### src/rtl/uart_boot_loader_if.sv
// Memory write port from the UART boot loader to the CPU top.
// The loader drives it through the master modport; the consumer uses the slave modport.
interface uart_boot_loader_if;
  logic [31:0] UartData;
  logic [31:0] UartAddress;
  logic        UartWrite;
  logic        UartOver;

  modport master (output UartData, output UartAddress, output UartWrite, output UartOver);
  modport slave  (input  UartData, input  UartAddress, input  UartWrite, input  UartOver);
endinterface

### src/rtl/uart_boot_loader.sv
// UART 8N1 receiver plus length-prefixed word loader that drives sequential memory writes.
// Optional trailing XOR checksum byte is enabled with macro UART_LOADER_CHECKSUM_EN.
module uart_boot_loader #(
  parameter int          CLKS_PER_BIT = 868,
  parameter logic [31:0] BASE_ADDR    = 32'h0000_0000,
  parameter int          MAX_WORDS    = 16384
) (
  input  logic                clk,
  input  logic                rst,
  input  logic                uart_rx,
  uart_boot_loader_if.master  mem,
  output logic                frame_err,
  output logic                load_err
);

  localparam int CW = $clog2(CLKS_PER_BIT);
  localparam logic [CW-1:0] HALF_M1 = CW'(CLKS_PER_BIT / 2 - 1);
  localparam logic [CW-1:0] FULL_M1 = CW'(CLKS_PER_BIT - 1);

  typedef enum logic [1:0] {RX_IDLE, RX_START, RX_DATA, RX_STOP} rx_state_e;
`ifdef UART_LOADER_CHECKSUM_EN
  typedef enum logic [1:0] {S_LEN, S_DATA, S_CHK, S_DONE} ld_state_e;
`else
  typedef enum logic [1:0] {S_LEN, S_DATA, S_DONE} ld_state_e;
`endif

  logic            rx_s1_q, rx_s2_q, rx_prev_q;
  rx_state_e       rx_state_q, rx_state_d;
  logic [CW-1:0]   cnt_q, cnt_d;
  logic [2:0]      bit_q, bit_d;
  logic [7:0]      shift_q, shift_d;
  logic            rx_valid_q, rx_valid_d;
  logic            ferr_q, ferr_d;

  ld_state_e       state_q, state_d;
  logic [1:0]      byte_idx_q, byte_idx_d;
  logic [31:0]     asm_q, asm_d, asm_s;
  logic [31:0]     remaining_q, remaining_d;
  logic [29:0]     word_idx_q, word_idx_d;
  logic [31:0]     data_q, data_d;
  logic [31:0]     addr_q, addr_d;
  logic            write_q, write_d;
  logic            over_q, over_d;
  logic            lerr_q, lerr_d;
`ifdef UART_LOADER_CHECKSUM_EN
  logic [7:0]      csum_q, csum_d;
`endif

  // Line synchronizer; rx_prev_q gives the falling-edge reference
  always_ff @(posedge clk) begin
    if (rst) begin
      rx_s1_q   <= 1'b1;
      rx_s2_q   <= 1'b1;
      rx_prev_q <= 1'b1;
    end else begin
      rx_s1_q   <= uart_rx;
      rx_s2_q   <= rx_s1_q;
      rx_prev_q <= rx_s2_q;
    end
  end

  // Receiver bit timing: half a bit to the start centre, then full bits
  always_comb begin
    rx_state_d = rx_state_q;
    cnt_d      = cnt_q;
    bit_d      = bit_q;
    shift_d    = shift_q;
    rx_valid_d = 1'b0;
    ferr_d     = 1'b0;
    case (rx_state_q)
      RX_IDLE: begin
        if (rx_prev_q && !rx_s2_q) begin
          rx_state_d = RX_START;
          cnt_d      = '0;
        end else begin
          rx_state_d = RX_IDLE;
        end
      end
      RX_START: begin
        if (cnt_q == HALF_M1) begin
          cnt_d      = '0;
          bit_d      = 3'd0;
          rx_state_d = rx_s2_q ? RX_IDLE : RX_DATA;
        end else begin
          cnt_d = cnt_q + CW'(1);
        end
      end
      RX_DATA: begin
        if (cnt_q == FULL_M1) begin
          cnt_d   = '0;
          shift_d = {rx_s2_q, shift_q[7:1]};
          if (bit_q == 3'd7) begin
            rx_state_d = RX_STOP;
          end else begin
            bit_d = bit_q + 3'd1;
          end
        end else begin
          cnt_d = cnt_q + CW'(1);
        end
      end
      RX_STOP: begin
        if (cnt_q == FULL_M1) begin
          cnt_d      = '0;
          rx_state_d = RX_IDLE;
          if (rx_s2_q) begin
            rx_valid_d = 1'b1;
          end else begin
            ferr_d = 1'b1;
          end
        end else begin
          cnt_d = cnt_q + CW'(1);
        end
      end
      default: rx_state_d = RX_IDLE;
    endcase
  end

  // Receiver state register
  always_ff @(posedge clk) begin
    if (rst) begin
      rx_state_q <= RX_IDLE;
      cnt_q      <= '0;
      bit_q      <= 3'd0;
      shift_q    <= 8'd0;
      rx_valid_q <= 1'b0;
      ferr_q     <= 1'b0;
    end else begin
      rx_state_q <= rx_state_d;
      cnt_q      <= cnt_d;
      bit_q      <= bit_d;
      shift_q    <= shift_d;
      rx_valid_q <= rx_valid_d;
      ferr_q     <= ferr_d;
    end
  end

  // Little-endian word assembly: byte k lands in bits [8k+7:8k]
  always_comb begin
    asm_s = asm_q;
    asm_s[{byte_idx_q, 3'b000} +: 8] = shift_q;
  end

  // Loader FSM: length word, data words, optional checksum, done
  always_comb begin
    state_d     = state_q;
    byte_idx_d  = byte_idx_q;
    asm_d       = asm_q;
    remaining_d = remaining_q;
    word_idx_d  = word_idx_q;
    data_d      = data_q;
    addr_d      = addr_q;
    write_d     = 1'b0;
    over_d      = (state_q == S_DONE);
    lerr_d      = lerr_q;
`ifdef UART_LOADER_CHECKSUM_EN
    csum_d      = csum_q;
`endif
    if (rx_valid_q && (state_q != S_DONE)) begin
      byte_idx_d = byte_idx_q + 2'd1;
      asm_d      = asm_s;
`ifdef UART_LOADER_CHECKSUM_EN
      csum_d     = csum_q ^ shift_q;
`endif
      case (state_q)
        S_LEN: begin
          if (byte_idx_q != 2'd3) begin
            state_d = S_LEN;
          end else if (asm_s == 32'd0) begin
            lerr_d = 1'b0;
`ifdef UART_LOADER_CHECKSUM_EN
            state_d = S_CHK;
`else
            state_d = S_DONE;
`endif
          end else if (asm_s > 32'(MAX_WORDS)) begin
            lerr_d = 1'b1;
`ifdef UART_LOADER_CHECKSUM_EN
            csum_d = 8'd0;
`endif
          end else begin
            lerr_d      = 1'b0;
            remaining_d = asm_s;
            state_d     = S_DATA;
          end
        end
        S_DATA: begin
          if (byte_idx_q == 2'd3) begin
            write_d     = 1'b1;
            data_d      = asm_s;
            addr_d      = BASE_ADDR + {word_idx_q, 2'b00};
            word_idx_d  = word_idx_q + 30'd1;
            remaining_d = remaining_q - 32'd1;
            if (remaining_q == 32'd1) begin
`ifdef UART_LOADER_CHECKSUM_EN
              state_d = S_CHK;
`else
              state_d = S_DONE;
`endif
            end else begin
              state_d = S_DATA;
            end
          end else begin
            state_d = S_DATA;
          end
        end
`ifdef UART_LOADER_CHECKSUM_EN
        S_CHK: begin
          byte_idx_d = 2'd0;
          if (shift_q == csum_q) begin
            state_d = S_DONE;
          end else begin
            lerr_d     = 1'b1;
            state_d    = S_LEN;
            word_idx_d = 30'd0;
            csum_d     = 8'd0;
          end
        end
`endif
        default: state_d = state_q;
      endcase
    end else begin
      state_d = state_q;
    end
  end

  // Loader state and registered outputs
  always_ff @(posedge clk) begin
    if (rst) begin
      state_q     <= S_LEN;
      byte_idx_q  <= 2'd0;
      asm_q       <= 32'd0;
      remaining_q <= 32'd0;
      word_idx_q  <= 30'd0;
      data_q      <= 32'd0;
      addr_q      <= BASE_ADDR;
      write_q     <= 1'b0;
      over_q      <= 1'b0;
      lerr_q      <= 1'b0;
`ifdef UART_LOADER_CHECKSUM_EN
      csum_q      <= 8'd0;
`endif
    end else begin
      state_q     <= state_d;
      byte_idx_q  <= byte_idx_d;
      asm_q       <= asm_d;
      remaining_q <= remaining_d;
      word_idx_q  <= word_idx_d;
      data_q      <= data_d;
      addr_q      <= addr_d;
      write_q     <= write_d;
      over_q      <= over_d;
      lerr_q      <= lerr_d;
`ifdef UART_LOADER_CHECKSUM_EN
      csum_q      <= csum_d;
`endif
    end
  end

  assign mem.UartData    = data_q;
  assign mem.UartAddress = addr_q;
  assign mem.UartWrite   = write_q;
  assign mem.UartOver    = over_q;
  assign frame_err       = ferr_q;
  assign load_err        = lerr_q;

endmodule

### src/flat_wrapper.sv
// flat-port wrapper written by rule: the top's interface ports become plain ports
module uart_boot_loader_flat 
#(
  parameter int          CLKS_PER_BIT = 868,
  parameter logic [31:0] BASE_ADDR    = 32'h0000_0000,
  parameter int          MAX_WORDS    = 16384
)
  (clk, rst, uart_rx, frame_err, load_err, mem_UartData, mem_UartAddress, mem_UartWrite, mem_UartOver);
  uart_boot_loader_if mem_i ();
  input  logic clk;
  input  logic rst;
  input  logic uart_rx;
  output logic frame_err;
  output logic load_err;
  output wire logic [$bits(mem_i.UartData)-1:0] mem_UartData;
  output wire logic [$bits(mem_i.UartAddress)-1:0] mem_UartAddress;
  output wire logic [$bits(mem_i.UartWrite)-1:0] mem_UartWrite;
  output wire logic [$bits(mem_i.UartOver)-1:0] mem_UartOver;
  assign mem_UartData = mem_i.UartData;
  assign mem_UartAddress = mem_i.UartAddress;
  assign mem_UartWrite = mem_i.UartWrite;
  assign mem_UartOver = mem_i.UartOver;
  uart_boot_loader #(.CLKS_PER_BIT(CLKS_PER_BIT), .BASE_ADDR(BASE_ADDR), .MAX_WORDS(MAX_WORDS)) u_core (.clk(clk), .rst(rst), .uart_rx(uart_rx), .mem(mem_i), .frame_err(frame_err), .load_err(load_err));
endmodule
### config.mk
export PLATFORM = asap7
export DESIGN_NAME = uart_boot_loader_flat
export DESIGN_NICKNAME = d
export VERILOG_FILES = /design/src/rtl/uart_boot_loader_if.sv /design/src/rtl/uart_boot_loader.sv /design/src/flat_wrapper.sv
export SDC_FILE = /design/constraint.sdc
export NUM_CORES = 1
export LEC_CHECK = 0
export ABC_AREA = 1
export BUFFER_PORTS_ARGS = -buffer_cell BUFx2_ASAP7_75t_R
export CAP_MARGIN = 30
export CORE_ASPECT_RATIO = 0.9
export CORE_MARGIN = 3
export CORE_UTILIZATION = 50
export CORNER = BC
export CTS_CLUSTER_SIZE = 25
export DETAILED_ROUTE_END_ITERATION = 16
export PLACE_DENSITY = 0.67
export REMOVE_ABC_BUFFERS = 1
export SYNTH_ARGS = -nofsm -noshare
export SYNTH_HDL_FRONTEND = slang
export SYNTH_SLANG_ARGS = --single-unit
### constraint.sdc
# times in ps, capacitances in fF
create_clock -name clk -period 752 [get_ports clk]
set_input_delay 37.6 -clock clk [delete_from_list [all_inputs] [get_ports clk]]
set_output_delay 37.6 -clock clk [all_outputs]
set_load 1 [all_outputs]
# ---- Word-level counts from Yosys, hierarchy flattened
# Cells that the tools add are included.
dict set report totals {
  inputBits 3
  word_cells 106
  ff_bits 191
  output_inout_bits 68
}
dict set report op_classes {
  bitwise_logic 5
  n_lt_le_gt_ge 1
  eq_ne 23
  reduce_logical 18
  add_sub_neg 6
  n_mux 32
  shifts 2
}
# operator n
set op_table {}
lappend op_table {{$mux 32} 4}
lappend op_table {{$pmux 32 s2} 1}
lappend op_table {{$bwmux 32} 1}
lappend op_table {{$eq 32x1->1 const B} 1}
lappend op_table {{$gt 32x15->1 const B} 1}
lappend op_table {{$logic_not 32->1} 1}
lappend op_table {{$shift 8x7->32 const A} 1}
lappend op_table {{$shiftx 8x7->32} 1}
lappend op_table {{$sub 32x1->32 const B} 1}
lappend op_table {{$add 30x1->30 const B} 1}
lappend op_table {{$mux 10} 3}
lappend op_table {{$pmux 10 s3} 1}
lappend op_table {{$mux 2} 10}
lappend op_table {{$ne 2x1->1 const B} 6}
lappend op_table {{$ne 2x2->1 const B} 6}
lappend op_table {{$add 10x1->10 const B} 1}
lappend op_table {{$eq 10x10->1 const B} 1}
lappend op_table {{$eq 10x9->1 const B} 1}
lappend op_table {{$mux 3} 3}
lappend op_table {{$reduce_and 3->1} 3}
lappend op_table {{$eq 2x2->1 const B} 4}
lappend op_table {{$pmux 2 s4} 1}
lappend op_table {{$reduce_and 4->1} 2}
lappend op_table {{$neg 5->7} 1}
lappend op_table {{17 further kinds} 31}

# ---- Longest topological paths before layout
# Gate-level depths: netlist of the first run.
dict set report logic_depth {
  ltp_word 8
  depth_mapped 16
  ltp_nobuf 13
}

# ---- Least setup slack after synthesis of the first run
# OpenSTA, ideal clock, no wires.
dict set report synth_timing {
  path_kind {flip-flop to flip-flop}
  startpoint {register u_core.state_q[1]}
  endpoint {register u_core.word_idx_q[22]}
  slack_ps 473.0
  t_arrival_ps 264.1
  n_path_buf 1
  path_stages_with_launch 12
  setup_time_ps 14.9
  period_less_slack_ps 279.0
  required_time_ps 737.1
  path_cell_list {DFFHQNx1 -> INVx1 -> NOR2x1 -> AND3x1 -> BUFx2 -> AND3x1 -> AND2x2 -> NAND2x1 -> NOR2x2 -> NAND3x1 -> OR2x2 -> AOI21x1}
}
dict set report synth_between {
  elab_chain_cells 3
  elab_cells_between_ends 4
  classes_between {2 x eq/ne; 2 x reduce/logical}
}
# item line
set synth_lines {}
lappend synth_lines {{start: declaration} uart_boot_loader.sv:35} ;# ld_state_e state_q, state_d;
lappend synth_lines {{start signal: assignment} uart_boot_loader.sv:243} ;# state_q <= state_d;
lappend synth_lines {{$ne 2x2->1} uart_boot_loader.sv:158} ;# if (rx_valid_q && (state_q != S_DONE)) begin
lappend synth_lines {{$logic_and 1x1->1} uart_boot_loader.sv:158}
lappend synth_lines {{$reduce_and 3->1 (no line) *} n/a}
lappend synth_lines {{end signal: assignment} uart_boot_loader.sv:247} ;# word_idx_q <= word_idx_d;
lappend synth_lines {{end: declaration} uart_boot_loader.sv:39} ;# logic [29:0] word_idx_q, word_idx_d;
# Mark *: on every way between the ends. The rest lies on a longest branch, timed or not.
# A chain may end at the register's enable or synchronous reset.

# ---- Worst setup path in the final report of the first run
dict set report layout_timing {
  startpoint {register u_core.byte_idx_q[0]}
  endpoint {register u_core.remaining_q[0]}
}
dict set report layout_between {
  elab_chain_cells 7
  elab_cells_between_ends 17
  classes_between {1 x add/sub; 1 x order compare; 6 x eq/ne; 2 x shift; 5 x mux; 2 x reduce/logical}
}
# item line
set layout_lines {}
lappend layout_lines {{start: declaration} uart_boot_loader.sv:36} ;# logic [1:0] byte_idx_q, byte_idx_d;
lappend layout_lines {{start signal: assignment} uart_boot_loader.sv:244} ;# byte_idx_q <= byte_idx_d;
lappend layout_lines {{branches (longest 7 deep; another with $gt 32x15->1)} n/a}
lappend layout_lines {{end signal: assignment} uart_boot_loader.sv:246} ;# remaining_q <= remaining_d;
lappend layout_lines {{end: declaration} uart_boot_loader.sv:38} ;# logic [31:0] remaining_q, remaining_d;
# Several ways; the timed one is not identified. The select of a mux whose other input is x is not followed.

==> results of run 1 <==
-- cell usage after synthesis, drive strengths merged (9+ instances only) --
library cell | count | area, um^2
NAND3 | 25 | 4.01
DFFHQN | 191 | 55.7
OAI21 | 93 | 10.8
NOR2 | 101 | 9.36
BUF | 74 | 7.03
AND3 | 44 | 3.85
XOR2 | 11 | 1.76
AND4 | 11 | 1.12
AOI21 | 118 | 13.8
AND2 | 30 | 2.62
NAND2 | 150 | 15.2
INV | 196 | 8.68
OA21 | 88 | 8.98
AOI22 | 9 | 1.31
AO21 | 102 | 8.92
OA211 | 12 | 1.40
-- layout by cell type (no fill, tap or decap), types with 9 or more instances in the layout --
cell	n
INVx1	191
BUFx3	11
OAI21x1	93
BUFx10	16
AND3x1	43
DFFHQNx1	191
AO21x1	102
OA211x2	12
AOI22x1	9
AND2x2	30
NOR2x1	92
NAND3x1	25
AND4x1	11
XOR2x2	11
NAND2x2	35
AOI21x1	118
NAND2x1	115
OA21x2	88
NOR2x2	9
BUFx2	69
-- worst max-delay path: cells and delay by family, from the launching register on --
| kind | cells | cell delay [ps] |
|---|---|---|
| buffers and inverters | 3 | 133 |
| and+or+nand+nor | 10 | 234 |
| AOI/OAI and AO/OA | 2 | 29 |
| DFF | 1 | 100 |
-- cell type report --
class	instances	share of cell area, %
clock buffers	21	2.80
clock inverters	11	1.25
inverters	196	5.18
multi-input cells	816	51.1
flip-flops and latches	191	33.1
well taps	122	2.12
tie cells	2	0.0521
repair buffers	85	4.33
-- flip-flops by register name, summed over array words and instances (netlist names), 2 cells and up --
register,cells
u_core.asm_q,32
u_core.mem.UartData,32
u_core.remaining_q,32
u_core.mem.UartAddress,30
u_core.word_idx_q,30
u_core.cnt_q,10
u_core.shift_q,8
u_core.bit_q,3
u_core.byte_idx_q,2
u_core.rx_state_q,2
u_core.state_q,2
-- what timing repair did --
item | CTS | global route
hold buffers | 2 | 0
hold endpoints to repair | 1 | 0
endpoints found under the setup margin | 0 | 0
-- metrics by stage --
step,utilization [%],setup slack (ps)
after floorplan,-,100
after global placement,52.1,206
after detailed placement,52.3,199
after CTS,54.6,201
after global routing,54.8,178
final,54.8,192
-- power breakdown --
part           total (uW)  internal (uW)  switching, uW
combinational        56.2           22.0           34.1
clock                 358            192            166
sequential            392            388           3.66
-- kinds of logic after synthesis --
group,after synthesis,share of synthesized area (%)
other cells,1,0.0278
buf+inv,270,9.98
flops,191,35.4
xor+xnor,11,1.12
simple gates,378,24.2
compound gates,427,29.2
-- per-layer routing --
metal  global-route usage, %  share of wire, %  wire length, um
M2                      16.1                44             1320
M3                      12.6                48             1470
M4                      1.48               6.4              195
M5                      1.22               1.6               50
M6                         0                 0                0
M7                         0                 0                0
-- final timing paths --
check / startpoint / to / slack, ps / cells after the start
max reg2reg: u_core.byte_idx_q[0] / u_core.remaining_q[0] / 192 / 15
min: rst / u_core.remaining_q[24] / 8 / 2
max: u_core.byte_idx_q[0] / u_core.remaining_q[0] / 192 / 15
min reg2reg: u_core.rx_s1_q / u_core.rx_s2_q / 31 / 1
==> flow_summary.json, run 1 <==
{
  "outcome": "finished, final reports clean",
  "hold-worst-slack_ps": 8.15,
  "total_power_uw": 806,
  "cts_sinks": 191,
  "worst_slew_pin_slew_ps": 193,
  "fin_crit_sh_pct": 74.4,
  "tns_ps": 0,
  "rows": 61,
  "synth-seq-cells": 191,
  "synth_cell_types": 36,
  "final_area_um2": 168,
  "hold_violations": 0,
  "htree_levels": 4,
  "crit_type": "register to register",
  "ioPinCount": 71,
  "core_um2": 307,
  "io_buffers": 68,
  "ir_drop_v": 0.00237,
  "globalplace.congestion": 0.547,
  "ys.flop_type": "DFFHQNx1",
  "async_flop_share_pct": 0,
  "p_leak_uw": 0.111,
  "grt_max_degree": 59,
  "synthesis.area_um2": 157,
  "synthToLayoutAreaGrowth_pct": 6.80,
  "crit_required_ps": 814,
  "ys_seq_area_share_pct": 35.4,
  "die_area_um2": 564,
  "ant_nets": 0,
  "cts_buffer_depth": 2,
  "cp_common_cell": "NAND2x1",
  "finClkSkew_ps": 6.06,
  "final-seq-area_um2": 55.7,
  "cts_buffers": 17,
  "finalCriticalPeriod_ps": 560,
  "crit_slowest_cell": "DFFHQNx1",
  "cts_root_buffer": "BUFx4",
  "initial_core_util_pct": 51.3,
  "clk_pin_slew_ps": 17,
  "hold_class": "primary input to register",
  "power_density_nw_per_um2": 4800,
  "crit_path_max_fanout": 33,
  "drtIter0Drc": 148,
  "cp-start-kind": "register",
  "slew_headroom_pct": 39.7,
  "track_usage_pct": 6.48,
  "viasPerCell": 7.08,
  "dp.cells": 1408,
  "maxSlewViolCount": 0,
  "clk_latency_ps": 67,
  "rsz0062_at_grt": "no",
  "place_hpwl_um": 2200,
  "syn_area_per_cell_um2": 0.123,
  "grt_pass1_wl_um": 4870,
  "cts_setup_buffers": 0,
  "dr.pass1.iters": 4,
  "cts_resized": 0,
  "synth_cells": 1278,
  "drc": 0,
  "grt_pass1_vias": 9320,
  "gr-total-overflow": 0,
  "die_x_um": 24.7,
  "n_antenna_cell": 0,
  "cp.arrival_ps": 622,
  "yosysWarnings": 1,
  "vias": 10219,
  "cts_tree": "done",
  "fill_cells": 1693,
  "die_height_um": 22.8,
  "fmax_ghz": 1.79,
  "drive_gt1_share_pct": 23.8,
  "slowest_delay_ps": 100,
  "final_cells": 1444,
  "postPlaceCellArea_um2": 161,
  "endpoint_kind": "register",
  "multi_input_area_um2": 85.9,
  "cap_violations": 0,
  "setup_viol": 0,
  "post_drt_wl_per_cell_um": 2.10,
  "totalWireLength_um": 3040,
  "nets": 1312,
  "cp_cell_sequence": "BUFx3 -> INVx5 -> NAND3x1 -> NAND2x1 -> NAND2x1 -> NOR2x1 -> NAND2x1 -> NOR2x2 -> OAI21x1 -> NAND2x2 -> NOR2x2 -> NOR2x2 -> BUFx3 -> NAND2x1 -> AOI21x1"
}
(Power assumes the default switching activity.)
==> run 2: changes to the inputs <==
--- a/config.mk
+++ b/config.mk
@@ -14,7 +14,7 @@
 export CORNER = BC
 export CTS_CLUSTER_SIZE = 25
 export DETAILED_ROUTE_END_ITERATION = 16
-export PLACE_DENSITY = 0.67
+export PLACE_DENSITY = 0.69
 export REMOVE_ABC_BUFFERS = 1
 export SYNTH_ARGS = -nofsm -noshare
 export SYNTH_HDL_FRONTEND = slang
==> constraint.sdc (replaced) <==
# times in ps, capacitances in fF
create_clock -name clk -period 460 [get_ports clk]
set_input_delay 23 -clock clk [delete_from_list [all_inputs] [get_ports clk]]
set_output_delay 23 -clock clk [all_outputs]
set_load 1 [all_outputs]
==> flow_summary.json, run 2 (same netlist as run 1, synthesis figures left out) <==
{
  "outcome": "finished, final reports clean",
  "rows": 61,
  "finClkSkew_ps": 5.89,
  "cts_buffer_depth": 2,
  "endpoint_kind": "register",
  "cp-start-kind": "register",
  "drive_gt1_share_pct": 24.0,
  "worst_slack_ps": 83.9,
  "fill_cells": 1687,
  "cts_setup_buffers": 0,
  "viasPerCell": 7.16,
  "post_drt_wl_per_cell_um": 2.15,
  "drtIter0Drc": 132,
  "synthToLayoutAreaGrowth_pct": 6.31,
  "cts_root_buffer": "BUFx4",
  "nets": 1316,
  "fmax_ghz": 2.66,
  "clk_pin_slew_ps": 16,
  "gr-total-overflow": 0,
  "die_height_um": 22.8,
  "setup_viol": 0,
  "cp.arrival_ps": 434,
  "io_buffers": 68,
  "totalWireLength_um": 3110,
  "drc": 0,
  "cts_hold_buf": 3,
  "fin_crit_sh_pct": 81.8,
  "clk_latency_ps": 66,
  "hold_start": "uart_rx",
  "die_x_um": 24.7,
  "route.m3.wl_um": 1490,
  "hold_end": "u_core.rx_s1_q",
  "post-place-ws_ps": 94.9,
  "r2r-start": "u_core.byte_idx_q[1]",
  "p_leak_uw": 0.111,
  "crit_path_max_fanout": 32,
  "htree_levels": 4,
  "ir_drop_v": 0.00473,
  "grt_pass1_wl_um": 4890,
  "cts_tree": "done",
  "r2r_slack_ps": 84,
  "track_usage_pct": 6.55,
  "whs_path_depth": 5,
  "m2Wirelength_um": 1370,
  "cts_resized": 0,
  "cp_cell_sequence": "BUFx6f -> NAND3x1 -> NAND2x1 -> NAND2x1 -> NOR2x1 -> NAND2x1 -> NOR2x2 -> OAI21x1 -> NAND2x2 -> NOR2x2 -> NOR2x2 -> BUFx6f -> NAND2x2 -> AOI21x1",
  "rsz0062_at_grt": "no",
  "reg2reg_to": "u_core.remaining_q[11]",
  "slew_headroom_pct": 13.6,
  "cts_buffers": 17,
  "dr_wl_m4_um": 209,
  "vias": 10374,
  "hold_class": "primary input to register",
  "core_um2": 307,
  "power_density_nw_per_um2": 7720,
  "mostFrequentLayoutCells": "INVx1, DFFHQNx1, AOI21x1",
  "crit_slowest_cell": "DFFHQNx1",
  "worst_slew_pin_slew_ps": 277,
  "n_antenna_cell": 0,
  "globalplace.congestion": 0.540,
  "cap_violations": 0,
  "r2r_cells": 14,
  "place_hpwl_um": 2180,
  "initial_core_util_pct": 51.3,
  "ioPinCount": 71,
  "total_power_uw": 1290,
  "crit_type": "register to register",
  "maxSlewViolCount": 0,
  "grt_pass1_vias": 9350,
  "ant_nets": 0,
  "hold_violations": 0,
  "dr.pass1.iters": 3,
  "grt_max_degree": 109,
  "crit_required_ps": 518,
  "die_area_um2": 564,
  "slowest_delay_ps": 76,
  "cts_sinks": 191,
  "finalCriticalPeriod_ps": 376
}
run 2: cell types whose count changed in the layout (fill, tap and decap cells not counted), moves of 2 or more:
cell,delta
BUFx12,-3
BUFx3,+3
BUFx4f,+3
BUFx6f,+3
CKINVDCx5p33,-2
run 2: worst max-delay path, delay by kind of cell, from the launching register on:
family | cells | cell delay, ps
flops | 1 | 76
compound gates | 2 | 29
buf+inv | 2 | 72
simple gates | 10 | 152
run 2: worst max path at each step:
stage | endpoint | cells after the start | slack (ps) | start
floorplan | u_core.mem.UartAddress[2] | 6 | -192 | u_core.byte_idx_q[1]
detailed placement | u_core.remaining_q[31] | 14 | 95 | u_core.byte_idx_q[1]
finish | u_core.remaining_q[11] | 14 | 84 | u_core.byte_idx_q[1]
CTS | u_core.remaining_q[31] | 14 | 94 | u_core.byte_idx_q[1]
global placement | u_core.remaining_q[31] | 14 | 99 | u_core.byte_idx_q[1]
global route | u_core.remaining_q[31] | 14 | 75 | u_core.byte_idx_q[1]
run 2: area by class of cell:
| type | instances | area [um^2] | share of cell area, % |
|---|---|---|---|
| Tap cell | 122 | 3.56 | 2.13 |
| Clock inverter | 10 | 1.49 | 0.889 |
| Sequential cell | 191 | 55.7 | 33.3 |
| Clock buffer | 22 | 4.59 | 2.75 |
| Timing Repair Buffer | 89 | 7.23 | 4.32 |
| Multi-Input combinational cell | 816 | 85.9 | 51.4 |
| Tie cell | 2 | 0.0875 | 0.0523 |
| Inverter | 196 | 8.70 | 5.20 |
run 2: stage by stage:
stage / utilization (%) / setup TNS (ps) / area, um^2 / hold WS, ps / std cells
after floorplan: - / -15336 / 150 / 17.7 / 1205
after global placement: 52.3 / 0 / 161 / 30.5 / 1412
after detailed placement: 52.3 / 0 / 161 / 30.9 / 1412
after CTS: 54.4 / 0 / 167 / 2.63 / 1447
after global routing: 54.5 / 0 / 167 / 1.31 / 1448
final: 54.5 / 0 / 167 / 5.66 / 1448
run 2: where the power goes:
part | switching (uW) | internal (uW)
clock network | 264 | 297
logic | 55.4 | 35.3
registers | 6.18 | 634
run 2: metal layers:
| metal | track usage, % | part of all wire [%] |
|---|---|---|
| M5 | 1.12 | 1.4 |
| M7 | 0 | 0 |
| M3 | 12.6 | 48 |
| M4 | 1.66 | 6.7 |
| M6 | 0 | 0 |
| M2 | 16.3 | 44 |
==> run 3: changes to the inputs <==
--- a/config.mk
+++ b/config.mk
@@ -14,7 +14,7 @@
 export CORNER = BC
 export CTS_CLUSTER_SIZE = 25
 export DETAILED_ROUTE_END_ITERATION = 16
-export PLACE_DENSITY = 0.69
+export PLACE_DENSITY = 0.67
 export REMOVE_ABC_BUFFERS = 1
 export SYNTH_ARGS = -nofsm -noshare
 export SYNTH_HDL_FRONTEND = slang
==> constraint.sdc (replaced) <==
# times in ps, capacitances in fF
create_clock -name clk -period 380 [get_ports clk]
set_input_delay 19 -clock clk [delete_from_list [all_inputs] [get_ports clk]]
set_output_delay 19 -clock clk [all_outputs]
set_load 1 [all_outputs]
==> flow_summary.json, run 3 (same netlist as run 1, synthesis figures left out) <==
{
  "outcome": "finished, final reports clean",
  "track_usage_pct": 6.59,
  "m2_usage_pct": 16.1,
  "die_area_um2": 564,
  "r2r_cells": 12,
  "total_power_uw": 1530,
  "hold_end": "u_core.mem.UartData[29]",
  "totalWireLength_um": 3080,
  "path_buf_inv": 2,
  "finClkSkew_ps": 5.03,
  "nets": 1325,
  "crit_path_max_fanout": 32,
  "rows": 61,
  "drc": 0,
  "cts_buffer_depth": 2,
  "cp-start-kind": "register",
  "place_hpwl_um": 2210,
  "cts_setup_buffers": 0,
  "globalplace.congestion": 0.556,
  "hold_class": "primary input to register",
  "initial_core_util_pct": 51.3,
  "setup_viol": 0,
  "finalCriticalPeriod_ps": 347,
  "power_density_nw_per_um2": 9140,
  "cts_buffers": 17,
  "grt_pass1_vias": 9519,
  "worst_slack_ps": 33.2,
  "cts_root_buffer": "BUFx4",
  "dr.pass1.iters": 4,
  "viasPerCell": 7.07,
  "drive_gt1_share_pct": 24.4,
  "endpoint_kind": "register",
  "htree_levels": 4,
  "slew_headroom_pct": 40.7,
  "mostFrequentLayoutCells": "INVx1, DFFHQNx1, AOI21x1",
  "die_height_um": 22.8,
  "drtIter0Drc": 189,
  "p_leak_uw": 0.111,
  "synthToLayoutAreaGrowth_pct": 6.23,
  "clk_pin_slew_ps": 16,
  "core_um2": 307,
  "crit_slowest_cell": "DFFHQNx1",
  "ir_drop_v": 0.00436,
  "reg2reg_to": "u_core.remaining_q[26]",
  "cts_hold_buf": 6,
  "utilization_pct": 54.5,
  "final_cells": 1455,
  "cap_violations": 0,
  "n_antenna_cell": 0,
  "clk_latency_ps": 66,
  "cp.arrival_ps": 405,
  "critical-path-top-delay-family": "simple AND/OR/NAND/NOR gates",
  "gr-total-overflow": 0,
  "hold_violations": 0,
  "ant_nets": 0,
  "grt_max_degree": 102,
  "maxSlewViolCount": 0,
  "fill_cells": 1687,
  "dp.cells": 1419,
  "cts_tree": "done",
  "ioPinCount": 71,
  "crit_required_ps": 438,
  "worst_slew_pin_slew_ps": 190,
  "r2r_slack_ps": 33,
  "cts_sinks": 191,
  "die_x_um": 24.7,
  "fmax_ghz": 2.88,
  "gr-usage-m3_pct": 12.7,
  "use_m4_pct": 1.68,
  "hold-worst-slack_ps": 3.43,
  "crit_type": "register to register",
  "hold_start": "rst",
  "cp_cell_sequence": "NOR2x2 -> INVx2 -> OAI21x1 -> NAND2x1 -> NOR2x2 -> NAND2x2 -> NOR2x2 -> NAND3x1 -> OAI21x1 -> BUFx6f -> OAI21x1 -> AOI21x1",
  "grt.busiest_layer": "M2",
  "slowest_delay_ps": 79,
  "fin_crit_sh_pct": 91.3,
  "post_drt_wl_per_cell_um": 2.12,
  "vias": 10283,
  "cts_resized": 0,
  "post-place-ws_ps": 50.2,
  "rsz0062_at_grt": "no",
  "whs_path_depth": 5,
  "r2r-start": "u_core.byte_idx_q[0]",
  "grt_pass1_wl_um": 4960,
  "io_buffers": 68
}
## run 3: changes by cell type in the layout (fill, tap and decap cells not counted), sizes merged
cell,change
BUF,+11
INV,-2
CKINVDC,-2
## run 3: worst max-delay path by stage
stage	depth (start not counted)	from	end	slack, ps
4_1_cts	14	u_core.byte_idx_q[0]	u_core.remaining_q[31]	44
5_1_grt	14	u_core.byte_idx_q[0]	u_core.remaining_q[31]	28
3_3_place_gp	14	u_core.byte_idx_q[0]	u_core.remaining_q[0]	56
6_report	12	u_core.byte_idx_q[0]	u_core.remaining_q[26]	33
3_5_place_dp	14	u_core.byte_idx_q[0]	u_core.remaining_q[0]	50
2_1_floorplan	6	u_core.byte_idx_q[1]	u_core.mem.UartAddress[2]	-272
## run 3: cell type report
type / instances / area [um^2] / area share (%)
Sequential cell: 191 / 55.7 / 33.3
Clock inverter: 6 / 0.525 / 0.314
Multi-Input combinational cell: 816 / 85.9 / 51.4
Tap cell: 122 / 3.56 / 2.13
Inverter: 196 / 8.70 / 5.21
Tie cell: 2 / 0.0875 / 0.0523
Clock buffer: 24 / 4.74 / 2.84
Timing Repair Buffer: 98 / 7.92 / 4.74
## run 3: worst reg2reg max path, stage by stage (launching register included)
cell and delay [ps]:
DFFHQNx1 79, NOR2x2 32, INVx2 27, OAI21x1 25
NAND2x1 20, NOR2x2 11, NAND2x2 11, NOR2x2 14
NAND3x1 17, OAI21x1 16, BUFx6f 28, OAI21x1 49
AOI21x1 10
## run 3: power by group
part,internal [uW],switching (uW)
Sequential,769,7.34
Combinational,42.5,67.5
Clock,354,287
Total,1170,361
## run 3: metrics by stage
stage	area, um^2	setup TNS [ps]
floorplan	150	-24788
global placement	161	0
detailed placement	161	0
CTS	167	0
global route	167	0
finish	167	0
## run 3: metal layers
metal,routed length [um],part of all wire [%]
M7,0,0
M6,0,0
M5,69,2.2
M4,190,6.2
M3,1480,48
M2,1340,44
